==> src/rtl/rf_wb_arbiter_pkg.sv <==
// Shared constants and types for the register-file write-back arbiter.
// Optional feature macro: RF_WB_BYPASS_EN (adds write-in-flight forwarding ports).
package rf_wb_pkg;

    localparam int unsigned XLEN  = 32;
    localparam int unsigned AW    = 5;
    localparam int unsigned CNT_W = 4;

    localparam logic [AW-1:0] X0_ADDR = '0;

    typedef enum logic [0:0] {
        ARB_NORM    = 1'b0,
        ARB_FORCE_B = 1'b1
    } arb_state_t;

    // x0 is hardwired to zero, so a write there never reaches the array.
    function automatic logic writes_rf(input logic [AW-1:0] addr);
        return addr != X0_ADDR;
    endfunction

endpackage

==> src/rtl/rf_wb_arbiter_if.sv <==
// Write-back bus between the two write sources, the arbiter and the register file.
// Optional feature macro: RF_WB_BYPASS_EN adds the rs1/rs2 forwarding signals.
interface rf_wb_arbiter_if;
    import rf_wb_pkg::*;

    logic            a_valid;
    logic [AW-1:0]   a_addr;
    logic [XLEN-1:0] a_data;
    logic            a_stall;
    logic            b_valid;
    logic [AW-1:0]   b_addr;
    logic [XLEN-1:0] b_data;
    logic            b_ready;
    logic            rf_regwrite;
    logic [AW-1:0]   rf_waddr;
    logic [XLEN-1:0] rf_wdata;

`ifdef RF_WB_BYPASS_EN
    logic [AW-1:0]   rs1_addr;
    logic [AW-1:0]   rs2_addr;
    logic [XLEN-1:0] rs1_rf;
    logic [XLEN-1:0] rs2_rf;
    logic [XLEN-1:0] rs1_fwd;
    logic [XLEN-1:0] rs2_fwd;

    modport master (
        output a_valid, a_addr, a_data, b_valid, b_addr, b_data,
        output rs1_addr, rs2_addr, rs1_rf, rs2_rf,
        input  a_stall, b_ready, rf_regwrite, rf_waddr, rf_wdata,
        input  rs1_fwd, rs2_fwd
    );

    modport slave (
        input  a_valid, a_addr, a_data, b_valid, b_addr, b_data,
        input  rs1_addr, rs2_addr, rs1_rf, rs2_rf,
        output a_stall, b_ready, rf_regwrite, rf_waddr, rf_wdata,
        output rs1_fwd, rs2_fwd
    );
`else
    modport master (
        output a_valid, a_addr, a_data, b_valid, b_addr, b_data,
        input  a_stall, b_ready, rf_regwrite, rf_waddr, rf_wdata
    );

    modport slave (
        input  a_valid, a_addr, a_data, b_valid, b_addr, b_data,
        output a_stall, b_ready, rf_regwrite, rf_waddr, rf_wdata
    );
`endif

endinterface

==> src/rtl/rf_wb_starve_timer.sv <==
// Counts how long port B has been refused and flags when it must be force-granted.
module rf_wb_starve_timer
    import rf_wb_pkg::*;
#(
    parameter int unsigned MAX_WAIT = 4  // legal range 1..15
) (
    input  logic clk,
    input  logic rst,
    input  logic b_valid,
    input  logic b_ready,
    output logic force_grant
);

    localparam logic [CNT_W-1:0] MAX_CNT = CNT_W'(MAX_WAIT);

    logic [CNT_W-1:0] wait_cnt_d;
    logic [CNT_W-1:0] wait_cnt_q;

    // Count refused B cycles; clear on handshake or withdrawn request, saturate at MAX_WAIT.
    always_comb begin
        wait_cnt_d = wait_cnt_q;
        if (!b_valid || b_ready) begin
            wait_cnt_d = '0;
        end else if (wait_cnt_q != MAX_CNT) begin
            wait_cnt_d = wait_cnt_q + 1'b1;
        end
    end

    // Wait counter register.
    always_ff @(posedge clk or negedge rst) begin
        if (!rst) begin
            wait_cnt_q <= '0;
        end else begin
            wait_cnt_q <= wait_cnt_d;
        end
    end

    // Look ahead one cycle so B is served on exactly its MAX_WAIT-th refused cycle boundary.
    assign force_grant = (wait_cnt_d == MAX_CNT);

endmodule

==> src/rtl/rf_wb_arbiter.sv <==
// Register-file write-port arbiter: A (pipeline WB) has priority, B (long-latency unit)
// is force-granted after MAX_WAIT refused cycles. Winning write is registered onto rf_*.
// Optional feature macro: RF_WB_BYPASS_EN adds combinational rs1/rs2 forwarding.
module rf_wb_arbiter
    import rf_wb_pkg::*;
#(
    parameter int unsigned MAX_WAIT = 4
) (
    input  logic            clk,
    input  logic            rst,
    rf_wb_arbiter_if.slave  bus
);

    arb_state_t      state_q;
    arb_state_t      state_d;
    logic            grant_a;
    logic            grant_b;
    logic            b_ready;
    logic            a_stall;
    logic            force_grant;
    logic            rf_regwrite_q;
    logic [AW-1:0]   rf_waddr_q;
    logic [XLEN-1:0] rf_wdata_q;

    rf_wb_starve_timer #(
        .MAX_WAIT (MAX_WAIT)
    ) u_timer (
        .clk         (clk),
        .rst         (rst),
        .b_valid     (bus.b_valid),
        .b_ready     (b_ready),
        .force_grant (force_grant)
    );

    // Grant selection, handshake outputs and next-state; all handshakes held off during reset.
    always_comb begin
        state_d = state_q;
        grant_a = 1'b0;
        grant_b = 1'b0;
        b_ready = 1'b0;
        a_stall = 1'b0;
        unique case (state_q)
            ARB_NORM: begin
                grant_a = bus.a_valid;
                grant_b = bus.b_valid & ~bus.a_valid;
                b_ready = bus.b_valid & ~bus.a_valid;
                if (force_grant) begin
                    state_d = ARB_FORCE_B;
                end
            end
            ARB_FORCE_B: begin
                grant_b = bus.b_valid;
                grant_a = bus.a_valid & ~bus.b_valid;
                b_ready = bus.b_valid;
                a_stall = bus.a_valid & bus.b_valid;
                state_d = ARB_NORM;
            end
            default: state_d = ARB_NORM;
        endcase
        if (!rst) begin
            grant_a = 1'b0;
            grant_b = 1'b0;
            b_ready = 1'b0;
            a_stall = 1'b0;
        end
    end

    // State register and registered write port; address/data hold when nothing is granted.
    always_ff @(posedge clk or negedge rst) begin
        if (!rst) begin
            state_q       <= ARB_NORM;
            rf_regwrite_q <= 1'b0;
            rf_waddr_q    <= '0;
            rf_wdata_q    <= '0;
        end else begin
            state_q       <= state_d;
            rf_regwrite_q <= 1'b0;
            if (grant_a) begin
                rf_regwrite_q <= writes_rf(bus.a_addr);
                rf_waddr_q    <= bus.a_addr;
                rf_wdata_q    <= bus.a_data;
            end else if (grant_b) begin
                rf_regwrite_q <= writes_rf(bus.b_addr);
                rf_waddr_q    <= bus.b_addr;
                rf_wdata_q    <= bus.b_data;
            end
        end
    end

    assign bus.b_ready     = b_ready;
    assign bus.a_stall     = a_stall;
    assign bus.rf_regwrite = rf_regwrite_q;
    assign bus.rf_waddr    = rf_waddr_q;
    assign bus.rf_wdata    = rf_wdata_q;

`ifdef RF_WB_BYPASS_EN
    // Forward the write still in flight to the register file to same-cycle readers.
    assign bus.rs1_fwd = (rf_regwrite_q && (rf_waddr_q == bus.rs1_addr) &&
                          (bus.rs1_addr != X0_ADDR)) ? rf_wdata_q : bus.rs1_rf;
    assign bus.rs2_fwd = (rf_regwrite_q && (rf_waddr_q == bus.rs2_addr) &&
                          (bus.rs2_addr != X0_ADDR)) ? rf_wdata_q : bus.rs2_rf;
`endif

endmodule

==> src/flat_wrapper.sv <==
// flat-port wrapper written by rule: the top's interface ports become plain ports
module rf_wb_arbiter_flat import rf_wb_pkg::*;
#(
    parameter int unsigned MAX_WAIT = 4
)
  (clk, rst, bus_a_valid, bus_a_addr, bus_a_data, bus_b_valid, bus_b_addr, bus_b_data, bus_a_stall, bus_b_ready, bus_rf_regwrite, bus_rf_waddr, bus_rf_wdata);
  rf_wb_arbiter_if bus_i ();
  input  logic clk;
  input  logic rst;
  input wire logic [$bits(bus_i.a_valid)-1:0] bus_a_valid;
  input wire logic [$bits(bus_i.a_addr)-1:0] bus_a_addr;
  input wire logic [$bits(bus_i.a_data)-1:0] bus_a_data;
  input wire logic [$bits(bus_i.b_valid)-1:0] bus_b_valid;
  input wire logic [$bits(bus_i.b_addr)-1:0] bus_b_addr;
  input wire logic [$bits(bus_i.b_data)-1:0] bus_b_data;
  output wire logic [$bits(bus_i.a_stall)-1:0] bus_a_stall;
  output wire logic [$bits(bus_i.b_ready)-1:0] bus_b_ready;
  output wire logic [$bits(bus_i.rf_regwrite)-1:0] bus_rf_regwrite;
  output wire logic [$bits(bus_i.rf_waddr)-1:0] bus_rf_waddr;
  output wire logic [$bits(bus_i.rf_wdata)-1:0] bus_rf_wdata;
  assign bus_i.a_valid = bus_a_valid;
  assign bus_i.a_addr = bus_a_addr;
  assign bus_i.a_data = bus_a_data;
  assign bus_i.b_valid = bus_b_valid;
  assign bus_i.b_addr = bus_b_addr;
  assign bus_i.b_data = bus_b_data;
  assign bus_a_stall = bus_i.a_stall;
  assign bus_b_ready = bus_i.b_ready;
  assign bus_rf_regwrite = bus_i.rf_regwrite;
  assign bus_rf_waddr = bus_i.rf_waddr;
  assign bus_rf_wdata = bus_i.rf_wdata;
  rf_wb_arbiter #(.MAX_WAIT(MAX_WAIT)) u_core (.clk(clk), .rst(rst), .bus(bus_i));
endmodule
==> config.mk <==
export PLATFORM = ihp-sg13g2
export DESIGN_NAME = rf_wb_arbiter_flat
export DESIGN_NICKNAME = d
export VERILOG_FILES = /design/src/rtl/rf_wb_arbiter_pkg.sv /design/src/rtl/rf_wb_arbiter_if.sv /design/src/rtl/rf_wb_starve_timer.sv /design/src/rtl/rf_wb_arbiter.sv /design/src/flat_wrapper.sv
export SDC_FILE = /design/constraint.sdc
export NUM_CORES = 1
export LEC_CHECK = 0
export CORE_MARGIN = 20
export CORE_UTILIZATION = 53
export CTS_CLUSTER_DIAMETER = 150
export DETAILED_ROUTE_END_ITERATION = 7
export DONT_BUFFER_PORTS = 1
export PLACE_DENSITY = 0.7
export SYNTH_ARGS = -nofsm -noshare
export SYNTH_HDL_FRONTEND = slang
export SYNTH_SLANG_ARGS = --single-unit
==> constraint.sdc <==
create_clock -name clk -period 1 [get_ports clk]
set_input_delay 0.25 -clock clk [delete_from_list [all_inputs] [get_ports clk]]
set_output_delay 0.25 -clock clk [all_outputs]
set_load 0.05 [all_outputs]
==> impl_metrics.py, run 1 <==
metrics = {
    "status": {
        "outcome": "finished, final reports clean",
    },
    "detailed_routing": {
        "drt-total-wl_um": 9560,
        "dr.first_iter.drc_count": 76,
        "route.vias.total": 1885,
        "drc_viols": 0,
        "antenna_violating_nets_post_route": 0,
        "vias_per_cell": 6.50,
        "post_drt_wl_per_cell_um": 33.0,
        "dr.pass1.iters": 4,
    },
    "clock_network": {
        "holdBufCountCts": 0,
        "cts_inserted_buffers": 9,
        "max-clock-path-buffers": 2,
        "cts_max_level": 3,
        "insertion_delay_to_the_later_sink_of_the_worst_skew_pair_ps": 230,
        "clock_sink_count": 43,
        "cts_tree": "done",
        "clock_tree_root_driver_cell": "buf_4",
        "worst_setup_hold_path_clk_slew_ps": 50,
    },
    "layout": {
        "final_net_count": 365,
        "postLayoutCellArea_um2": 4410,
        "antennaDiodeCount": 0,
        "most-common-layout-cells": "97 x nand3_1, 42 x dfrbpq_1, 34 x nand2_1, 28 x buf_1",
        "mostFrequentLayoutCell": "nand3_1",
        "layout.core_utilization_pct": 60.7,
        "layout.cells.non_filler": 290,
        "share_of_final_layout_standard_cells_stronger_than_drive_strength_1_pct": 10.7,
        "fillerInstances": 376,
        "area.growth.synth_to_final_pct": 7.85,
    },
    "placed_design": {
        "dp_hpwl_um": 7700,
        "routabilityCongestion": 0.565,
        "preCtsSetupSlack_ps": -68.2,
        "numPlacedInstances": 272,
        "dpl-instance-area_um2": 4200,
        "io_buffer_count": 0,
    },
    "sta": {
        "finalMaxSlewViolations": 0,
        "maxSlewHeadroom_pct": 89.7,
        "finalCritPeriodShare_pct": 97.6,
        "setup_viol": 0,
        "worst_pin_slew_ps": 258,
        "hold_violations": 0,
        "number_of_max_fanout_violations_in_the_final_report": 0,
        "finalClockSkew_ps": 3.40,
        "final_period_minus_worst_setup_slack_ps": 976,
        "max_freq_ghz": 1.02,
        "worst_slack_ps": 24.0,
        "unrepaired_setup_endpoints_after_global_routing": "yes",
    },
    "yosys": {
        "syn_area_um2": 4090,
        "synthCells": 251,
        "ys.warnings.count": 1,
        "ys_types": 21,
        "ys_seq_elements": 43,
        "share_of_synthesized_area_occupied_by_flip_flops_and_latches_pct": 51.5,
        "syn-mean-instance-area_um2": 16.3,
        "mappedNetlistNets": 329,
    },
    "global_routing": {
        "gr-usage-all-layers_pct": 8.11,
        "first_global_vias": 2011,
        "initial_antenna_violation_count": 0,
        "grt_max_degree": 55,
        "grt_first_pass_wirelength_um": 14200,
        "globalRouteOverflowTotal": 0,
    },
    "worst_setup_path": {
        "crit_path_start_kind": "register",
        "kind_of_capture_point_of_the_worst_setup_path": "output pin",
        "cp_data_arrival_time_ps": 730,
        "path_max_fanout": 3,
        "worst-setup-path-type": "register to output pin",
        "critical_path_required_ps": 750,
    },
    "die": {
        "design.core.area_um2": 7260,
        "std_cell_rows": 22,
        "die-width_um": 128,
        "start_util_pct": 56.3,
        "floorplan.die.height_um": 128,
        "tap_cells": 0,
        "ios": 118,
        "die-area_um2": 16300,
    },
    "pwr": {
        "totalPowerFinal_mw": 4.02,
        "pwr_density_cell_nw_per_um2": 912,
        "p_leak_nw": 202,
        "peak_ir_drop_on_the_vdd_network_v": 0.00480,
    },
    "flow_run": {
        "drv.max_cap_violation_count": 0,
    },
    "hold_path": {
        "hold_path.class": "input port to async pin",
    },
}
## registers in the layout, summed over array words and instances, names as in the netlist
signal,flops
u_core.bus.rf_wdata,32
u_core.u_timer.wait_cnt_q,4
u_core.bus.rf_waddr,5
u_core.state_q,1
u_core.bus.rf_regwrite,1
## synthesized netlist by cell type
cell / number / area, um2
a21o_1: 2 / 25.4
a221oi_1: 6 / 87.1
a22oi_1: 1 / 10.8
and2_1: 5 / 45.4
and3_1: 1 / 12.7
buf_2: 11 / 99.8
buf_4: 5 / 72.6
buf_8: 5 / 118
dfrbpq_1: 43 / 2110
inv_1: 6 / 32.7
nand2_1: 34 / 247
nand2b_1: 7 / 63.5
nand3_1: 97 / 880
nor2_1: 3 / 21.8
nor2b_1: 7 / 63.5
nor3_1: 6 / 54.4
nor4_1: 7 / 76.2
nor4_2: 1 / 21.8
o21ai_1: 1 / 9.07
xnor2_1: 2 / 29.0
xor2_1: 1 / 14.5
## worst max-delay path, stage by stage (launching register included)
cell and delay [ps]:
dfrbpq_2 200, nand2b_1 100, and2_2 110, buf_8 90
## metrics by stage
step | hold WS (ps) | TNS [ps]
floorplan | 276 | 0
global placement | 267 | 0
detailed placement | 282 | -362
CTS | 129 | 0
global route | 103 | -39.3
finish | 122 | 0
## routing by layer
layer | vias up | track usage (%) | routed length, um | share of wire (%)
Metal2 | 863 | 19.6 | 4920 | 51
Metal5 | - | 0 | 0 | 0
Metal1 | 1003 | - | - | -
Metal3 | 19 | 13.5 | 4560 | 48
Metal4 | 0 | 0 | 83 | 0.87
## worst paths after layout
kind	start	endpoint	slack (ps)	depth (start not counted)
max in group asynchronous	rst	u_core.bus.rf_wdata[24]	820	0
worst min-delay path	rst	u_core.bus.rf_wdata[18]	120	0
worst max-delay path	u_core.state_q	bus_b_ready	20	3
min in group clk	bus_a_data[16]	u_core.bus.rf_wdata[16]	140	2
worst min register to register	u_core.u_timer.wait_cnt_q[3]	u_core.state_q	320	1
worst max register to register	u_core.state_q	u_core.bus.rf_wdata[21]	70	6
## kinds of logic after synthesis
kind of cell / share of synthesized area, %
XOR/XNOR: 1.06
AND/OR/NAND/NOR: 36.3
flip-flops: 51.5
AO/OA/AOI/OAI: 3.24
buffers and inverters: 7.89
## where the power goes
part	internal [mW]	switching [mW]
Sequential	2.56	0.430
Clock	0.346	0.393
Combinational	0.143	0.148
## repair_timing
item | in CTS | in global routing
hold endpoints to repair | 0 | 0
gates cloned | 0 | 0
pin swaps | 1 | 1
gates resized for setup | 2 | 5
endpoints found under the setup margin | 2 | 18
setup buffers | 2 | 2
## area by class of cell
class	instances	area [um2]	area share [%]
clock buffer	9	131	2.96
sequential	43	2110	47.8
timing repair buffer	46	450	10.2
inverter	6	32.7	0.740
multi-input combinational	181	1660	37.7
clock inverter	5	27.2	0.617
Power figures use the tool's default switching activity.
==> run 2, diff against run 1 <==
--- a/config.mk
+++ b/config.mk
@@ -10,6 +10,7 @@
 export CTS_CLUSTER_DIAMETER = 150
 export DETAILED_ROUTE_END_ITERATION = 7
 export DONT_BUFFER_PORTS = 1
+export MAX_ROUTING_LAYER = Metal4
 export PLACE_DENSITY = 0.7
 export SYNTH_ARGS = -nofsm -noshare
 export SYNTH_HDL_FRONTEND = slang
==> run 2 against run 1 <==
Effect of this change: final cell count unchanged; clock skew up 1.2 ps; highest routed layer unchanged; largest cell class unchanged; clock power about the same; non-clock buffer count unchanged; sequential share of layout area unchanged; total power about the same; core utilization unchanged; worst hold slack about the same; via count down 0.16%; register-to-register slack about the same.
==> impl_metrics.py, run 2 (synthesized netlist as in run 1, its figures left out) <==
metrics = {
    "worst_setup_path": {
        "worst_r2r_startpoint": "u_core.state_q",
        "cp-endpoint": "bus_b_ready",
        "path_max_fanout": 3,
        "crit_path_start_kind": "register",
        "slack_of_the_worst_reg_to_reg_path_ps": 60,
        "worst-setup-path-type": "register to output pin",
        "kind_of_capture_point_of_the_worst_setup_path": "output pin",
        "rr_endpoint": "u_core.bus.rf_wdata[21]",
        "critical_path_required_ps": 750,
        "cp-startpoint": "u_core.state_q",
        "cp_data_arrival_time_ps": 730,
        "rr_worst_depth": 6,
    },
    "sta": {
        "worst_pin_slew_ps": 266,
        "whs_ps": 121,
        "unrepaired_setup_endpoints_after_global_routing": "yes",
        "finalClockSkew_ps": 4.62,
        "number_of_max_fanout_violations_in_the_final_report": 0,
        "maxSlewHeadroom_pct": 89.4,
        "finalMaxSlewViolations": 0,
        "hold_violations": 0,
        "setup_viol": 0,
        "worst_slack_ps": 23.3,
        "final_period_minus_worst_setup_slack_ps": 977,
        "finalCritPeriodShare_pct": 97.7,
        "timing.setup.tns_ps": 0,
        "max_freq_ghz": 1.02,
    },
    "clock_network": {
        "clock_sink_count": 43,
        "max-clock-path-buffers": 2,
        "cts_max_level": 3,
        "cts_inserted_buffers": 9,
        "worst_setup_hold_path_clk_slew_ps": 50,
        "holdBufCountCts": 0,
        "insertion_delay_to_the_later_sink_of_the_worst_skew_pair_ps": 230,
        "cts_tree": "done",
        "clock_tree_root_driver_cell": "buf_4",
    },
    "pwr": {
        "power.net_switching_uw": 973,
        "clk_pwr_share_pct": 18.4,
        "comb_power_share_pct": 7.2,
        "internal-power_mw": 3.05,
        "peak_ir_drop_on_the_vdd_network_v": 0.00475,
        "p_leak_nw": 202,
        "pwr_density_cell_nw_per_um2": 912,
        "power.switching_fraction_pct": 24.2,
        "totalPowerFinal_mw": 4.02,
        "p_seq_share_pct": 74.4,
    },
    "layout": {
        "share_of_final_layout_standard_cells_stronger_than_drive_strength_1_pct": 10.7,
        "area.growth.synth_to_final_pct": 7.85,
        "largest_register_ffs": 32,
        "mostFrequentLayoutCell": "nand3_1",
        "final_net_count": 365,
        "most-common-layout-cells": "97 x nand3_1, 42 x dfrbpq_1, 34 x nand2_1, 28 x buf_1",
        "antennaDiodeCount": 0,
        "layout.cells.non_filler": 290,
    },
    "detailed_routing": {
        "drt-total-wl_um": 9560,
        "vias_per_cell": 6.49,
        "route.vias.total": 1882,
        "post_drt_wl_per_cell_um": 33.0,
        "drc_viols": 0,
        "dr.first_iter.drc_count": 80,
        "antenna_violating_nets_post_route": 0,
        "dr.pass1.iters": 4,
    },
    "die": {
        "start_util_pct": 56.3,
        "design.core.area_um2": 7260,
        "tap_cells": 0,
        "ios": 118,
        "die-area_um2": 16300,
        "die-width_um": 128,
        "floorplan.die.height_um": 128,
        "std_cell_rows": 22,
    },
    "flow_run": {
        "drv.max_cap_violation_count": 0,
    },
    "global_routing": {
        "grt_first_pass_wirelength_um": 14200,
        "gr-usage-all-layers_pct": 11.3,
        "initial_antenna_violation_count": 0,
        "grt_max_degree": 55,
        "first_global_vias": 2018,
        "globalRouteOverflowTotal": 0,
    },
    "placed_design": {
        "numPlacedInstances": 272,
        "dp_hpwl_um": 7700,
        "routabilityCongestion": 0.706,
        "io_buffer_count": 0,
        "preCtsSetupSlack_ps": -68.2,
    },
    "status": {
        "outcome": "finished, final reports clean",
    },
    "hold_path": {
        "hold_path.class": "input port to async pin",
    },
}
[run 2: how the worst min path moves through the flow]
| stage | startpoint | to | slack (ps) | cells after the start |
|---|---|---|---|---|
| global route | rst | u_core.bus.rf_wdata[18] | 100 | 0 |
| global placement | u_core.state_q | u_core.state_q | 270 | 1 |
| detailed placement | u_core.state_q | u_core.state_q | 280 | 1 |
| CTS | rst | u_core.bus.rf_waddr[0] | 130 | 0 |
| finish | rst | u_core.bus.rf_waddr[0] | 120 | 0 |
| floorplan | u_core.u_timer.wait_cnt_q[3] | u_core.state_q | 280 | 1 |
[run 2: critical path, stage by stage (launching register included)]
cell	delay, ps
dfrbpq_2	200
nand2b_1	80
and2_2	120
buf_8	90
[run 2: routing by layer]
metal	routed length [um]	vias up	global-route usage [%]
Metal1	-	1000	-
Metal2	4890	864	19.6
Metal3	4570	18	13.5
Metal4	96	0	0
Metal5	0	-	-
[run 2: power by group through the flow]
stage	combinational [mW]	sequential, mW	clock, mW
global route	0.332	3.02	0.836
CTS	0.288	3.01	0.760
detailed placement	0.284	3.03	0
finish	0.292	2.99	0.739
floorplan	0.237	2.98	0
global placement	0.278	3.03	0
[run 2: final cells by class]
class / count / area [um2]
Fill cell: 376 / 2850
Sequential cell: 43 / 2110
Multi-Input combinational cell: 181 / 1660
Clock inverter: 5 / 27.2
Clock buffer: 9 / 131
Inverter: 6 / 32.7
Timing Repair Buffer: 46 / 450
[run 2: through the flow]
step	instance area [um2]	util, %
finish	4410	60.7
global route	4410	60.7
CTS	4390	60.4
detailed placement	4200	57.8
global placement	4190	57.7
floorplan	4100	-
[run 2: repair_timing]
action	in CTS	in global routing
pin swaps	1	1
hold endpoints to repair	0	0
setup buffers	2	2
gates resized for setup	2	5
endpoints found under the setup margin	2	18
gates cloned	0	0
==> run 3, diff against run 2 <==
--- a/config.mk
+++ b/config.mk
@@ -6,12 +6,12 @@
 export NUM_CORES = 1
 export LEC_CHECK = 0
 export CORE_MARGIN = 20
-export CORE_UTILIZATION = 53
+export CORE_UTILIZATION = 25
 export CTS_CLUSTER_DIAMETER = 150
 export DETAILED_ROUTE_END_ITERATION = 7
 export DONT_BUFFER_PORTS = 1
 export MAX_ROUTING_LAYER = Metal4
-export PLACE_DENSITY = 0.7
+export PLACE_DENSITY = 0.38
 export SYNTH_ARGS = -nofsm -noshare
 export SYNTH_HDL_FRONTEND = slang
 export SYNTH_SLANG_ARGS = --single-unit
==> run 3 against run 2 <==
Effect of this change: the flow now finishes with violations (setup timing); clock power rose by 3.1%; wire length rose by 21%; core utilization shrank 33 points; register-to-register slack gained 30 ps; global-route usage is 3.4 points lower; non-clock buffer count shrank 5; final cell count decreased by 1.7%.
==> impl_metrics.py, run 3 (synthesized netlist as in run 1, its figures left out) <==
metrics = {
    "clock_network": {
        "max-clock-path-buffers": 2,
        "insertion_delay_to_the_later_sink_of_the_worst_skew_pair_ps": 240,
        "cts_max_level": 3,
        "worst_setup_hold_path_clk_slew_ps": 50,
        "holdBufCountCts": 0,
        "cts_tree": "done",
        "cts_inserted_buffers": 9,
        "clock_tree_root_driver_cell": "buf_4",
        "clock_sink_count": 43,
    },
    "flow_run": {
        "drv.max_cap_violation_count": 0,
    },
    "layout": {
        "area.growth.synth_to_final_pct": 7.45,
        "final_net_count": 360,
        "most-common-layout-cells": "97 x nand3_1, 42 x dfrbpq_1, 34 x nand2_1, 18 x buf_1, 15 x buf_2",
        "postLayoutCellArea_um2": 4400,
        "share_of_final_layout_standard_cells_stronger_than_drive_strength_1_pct": 13.0,
        "mostFrequentLayoutCell": "nand3_1",
        "antennaDiodeCount": 0,
        "layout.cells.non_filler": 285,
        "largest_register_ffs": 32,
    },
    "die": {
        "floorplan.die.height_um": 168,
        "start_util_pct": 25.7,
        "tap_cells": 0,
        "die-width_um": 168,
        "die-area_um2": 28200,
        "std_cell_rows": 33,
        "design.core.area_um2": 15900,
        "ios": 118,
    },
    "worst_setup_path": {
        "worst-setup-path-type": "register to output pin",
        "rr_worst_depth": 6,
        "path_max_fanout": 4,
        "slack_of_the_worst_reg_to_reg_path_ps": 90,
        "worst_r2r_startpoint": "u_core.state_q",
        "critical_path_required_ps": 750,
        "rr_endpoint": "u_core.bus.rf_wdata[21]",
        "kind_of_capture_point_of_the_worst_setup_path": "output pin",
        "crit_path_start_kind": "register",
        "cp_data_arrival_time_ps": 750,
    },
    "sta": {
        "timing.setup.tns_ps": -2.14,
        "max_freq_ghz": 0.998,
        "unrepaired_setup_endpoints_after_global_routing": "yes",
        "number_of_max_fanout_violations_in_the_final_report": 0,
        "maxSlewHeadroom_pct": 89.1,
        "setup_viol": 1,
        "hold_violations": 0,
        "finalMaxSlewViolations": 0,
        "whs_ps": 113,
        "finalCritPeriodShare_pct": 100,
        "final_period_minus_worst_setup_slack_ps": 1000,
        "worst_pin_slew_ps": 273,
        "finalClockSkew_ps": 4.23,
        "worst_slack_ps": -2.14,
    },
    "detailed_routing": {
        "dr.pass1.iters": 4,
        "post_drt_wl_per_cell_um": 40.7,
        "drc_viols": 0,
        "vias_per_cell": 6.60,
        "metal2_length_um": 5960,
        "dr.first_iter.drc_count": 67,
        "metal3RoutedLength_um": 5550,
        "route.vias.total": 1881,
        "top_layer": "Metal4",
        "metal4WireLength_um": 94,
        "antenna_violating_nets_post_route": 0,
        "drt-total-wl_um": 11600,
    },
    "global_routing": {
        "initial_antenna_violation_count": 0,
        "globalRouteOverflowTotal": 0,
        "gr-usage-all-layers_pct": 7.87,
        "grt_first_pass_wirelength_um": 16600,
        "first_global_vias": 2116,
        "grt_max_degree": 55,
    },
    "pwr": {
        "peak_ir_drop_on_the_vdd_network_v": 0.0107,
        "p_leak_nw": 733,
        "totalPowerFinal_mw": 4.05,
        "pwr_density_cell_nw_per_um2": 922,
    },
    "placed_design": {
        "io_buffer_count": 0,
        "numPlacedInstances": 266,
        "dpl-instance-area_um2": 4180,
        "dp_hpwl_um": 9170,
        "routabilityCongestion": 0.668,
    },
    "hold_path": {
        "hold_path.class": "input port to async pin",
    },
    "status": {
        "failed_checks": "setup timing",
        "outcome": "complete, but fails checks",
    },
}
-- run 3: final cells by class --
class,count,area (um2)
Timing Repair Buffer,41,428
Clock buffer,9,131
Multi-Input combinational cell,181,1670
Sequential cell,43,2110
Fill cell,1114,11500
Inverter,6,32.7
Clock inverter,5,27.2
-- run 3: worst max path at each step --
| stage | start | to | slack (ps) | depth (start not counted) |
|---|---|---|---|---|
| detailed placement | rst | u_core.bus.rf_wdata[14] | -7 | 5 |
| CTS | u_core.state_q | bus_b_ready | -50 | 3 |
| global placement | u_core.state_q | u_core.bus.rf_wdata[17] | 10 | 5 |
| global route | u_core.state_q | bus_b_ready | -70 | 3 |
| floorplan | rst | bus_a_stall | 0.3 | 4 |
| finish | u_core.state_q | bus_b_ready | -2 | 3 |
-- run 3: routing by layer --
| metal | global-route usage [%] | vias to the layer above |
|---|---|---|
| Metal5 | - | - |
| Metal3 | 9.42 | 20 |
| Metal2 | 13.7 | 882 |
| Metal4 | 0 | 0 |
| Metal1 | - | 979 |
-- run 3: timing repair --
item | in CTS | in global routing
endpoints found under the hold margin | 0 | 0
pin swaps | 1 | 1
resized for setup | 4 | 5
setup buffers | 3 | 2
endpoints found under the setup margin | 9 | 26
-- run 3: critical path: stages, from the launching register on --
cell and delay [ps]:
dfrbpq_2 200, nand2b_2 120, and2_2 110, buf_8 90
-- run 3: report_power, final --
part | internal [mW] | total (mW) | switching, mW
logic | 0.146 | 0.301 | 0.155
clock network | 0.346 | 0.762 | 0.415
registers | 2.56 | 2.99 | 0.429
total | 3.05 | 4.05 | 0.999
-- run 3: per-stage QoR --
step / worst slack (ps) / utilization [%]
floorplan: 0.289 / -
global placement: 12.6 / 26.2
detailed placement: -7.34 / 26.2
CTS: -45.1 / 27.4
global route: -67.3 / 27.6
finish: -2.14 / 27.6
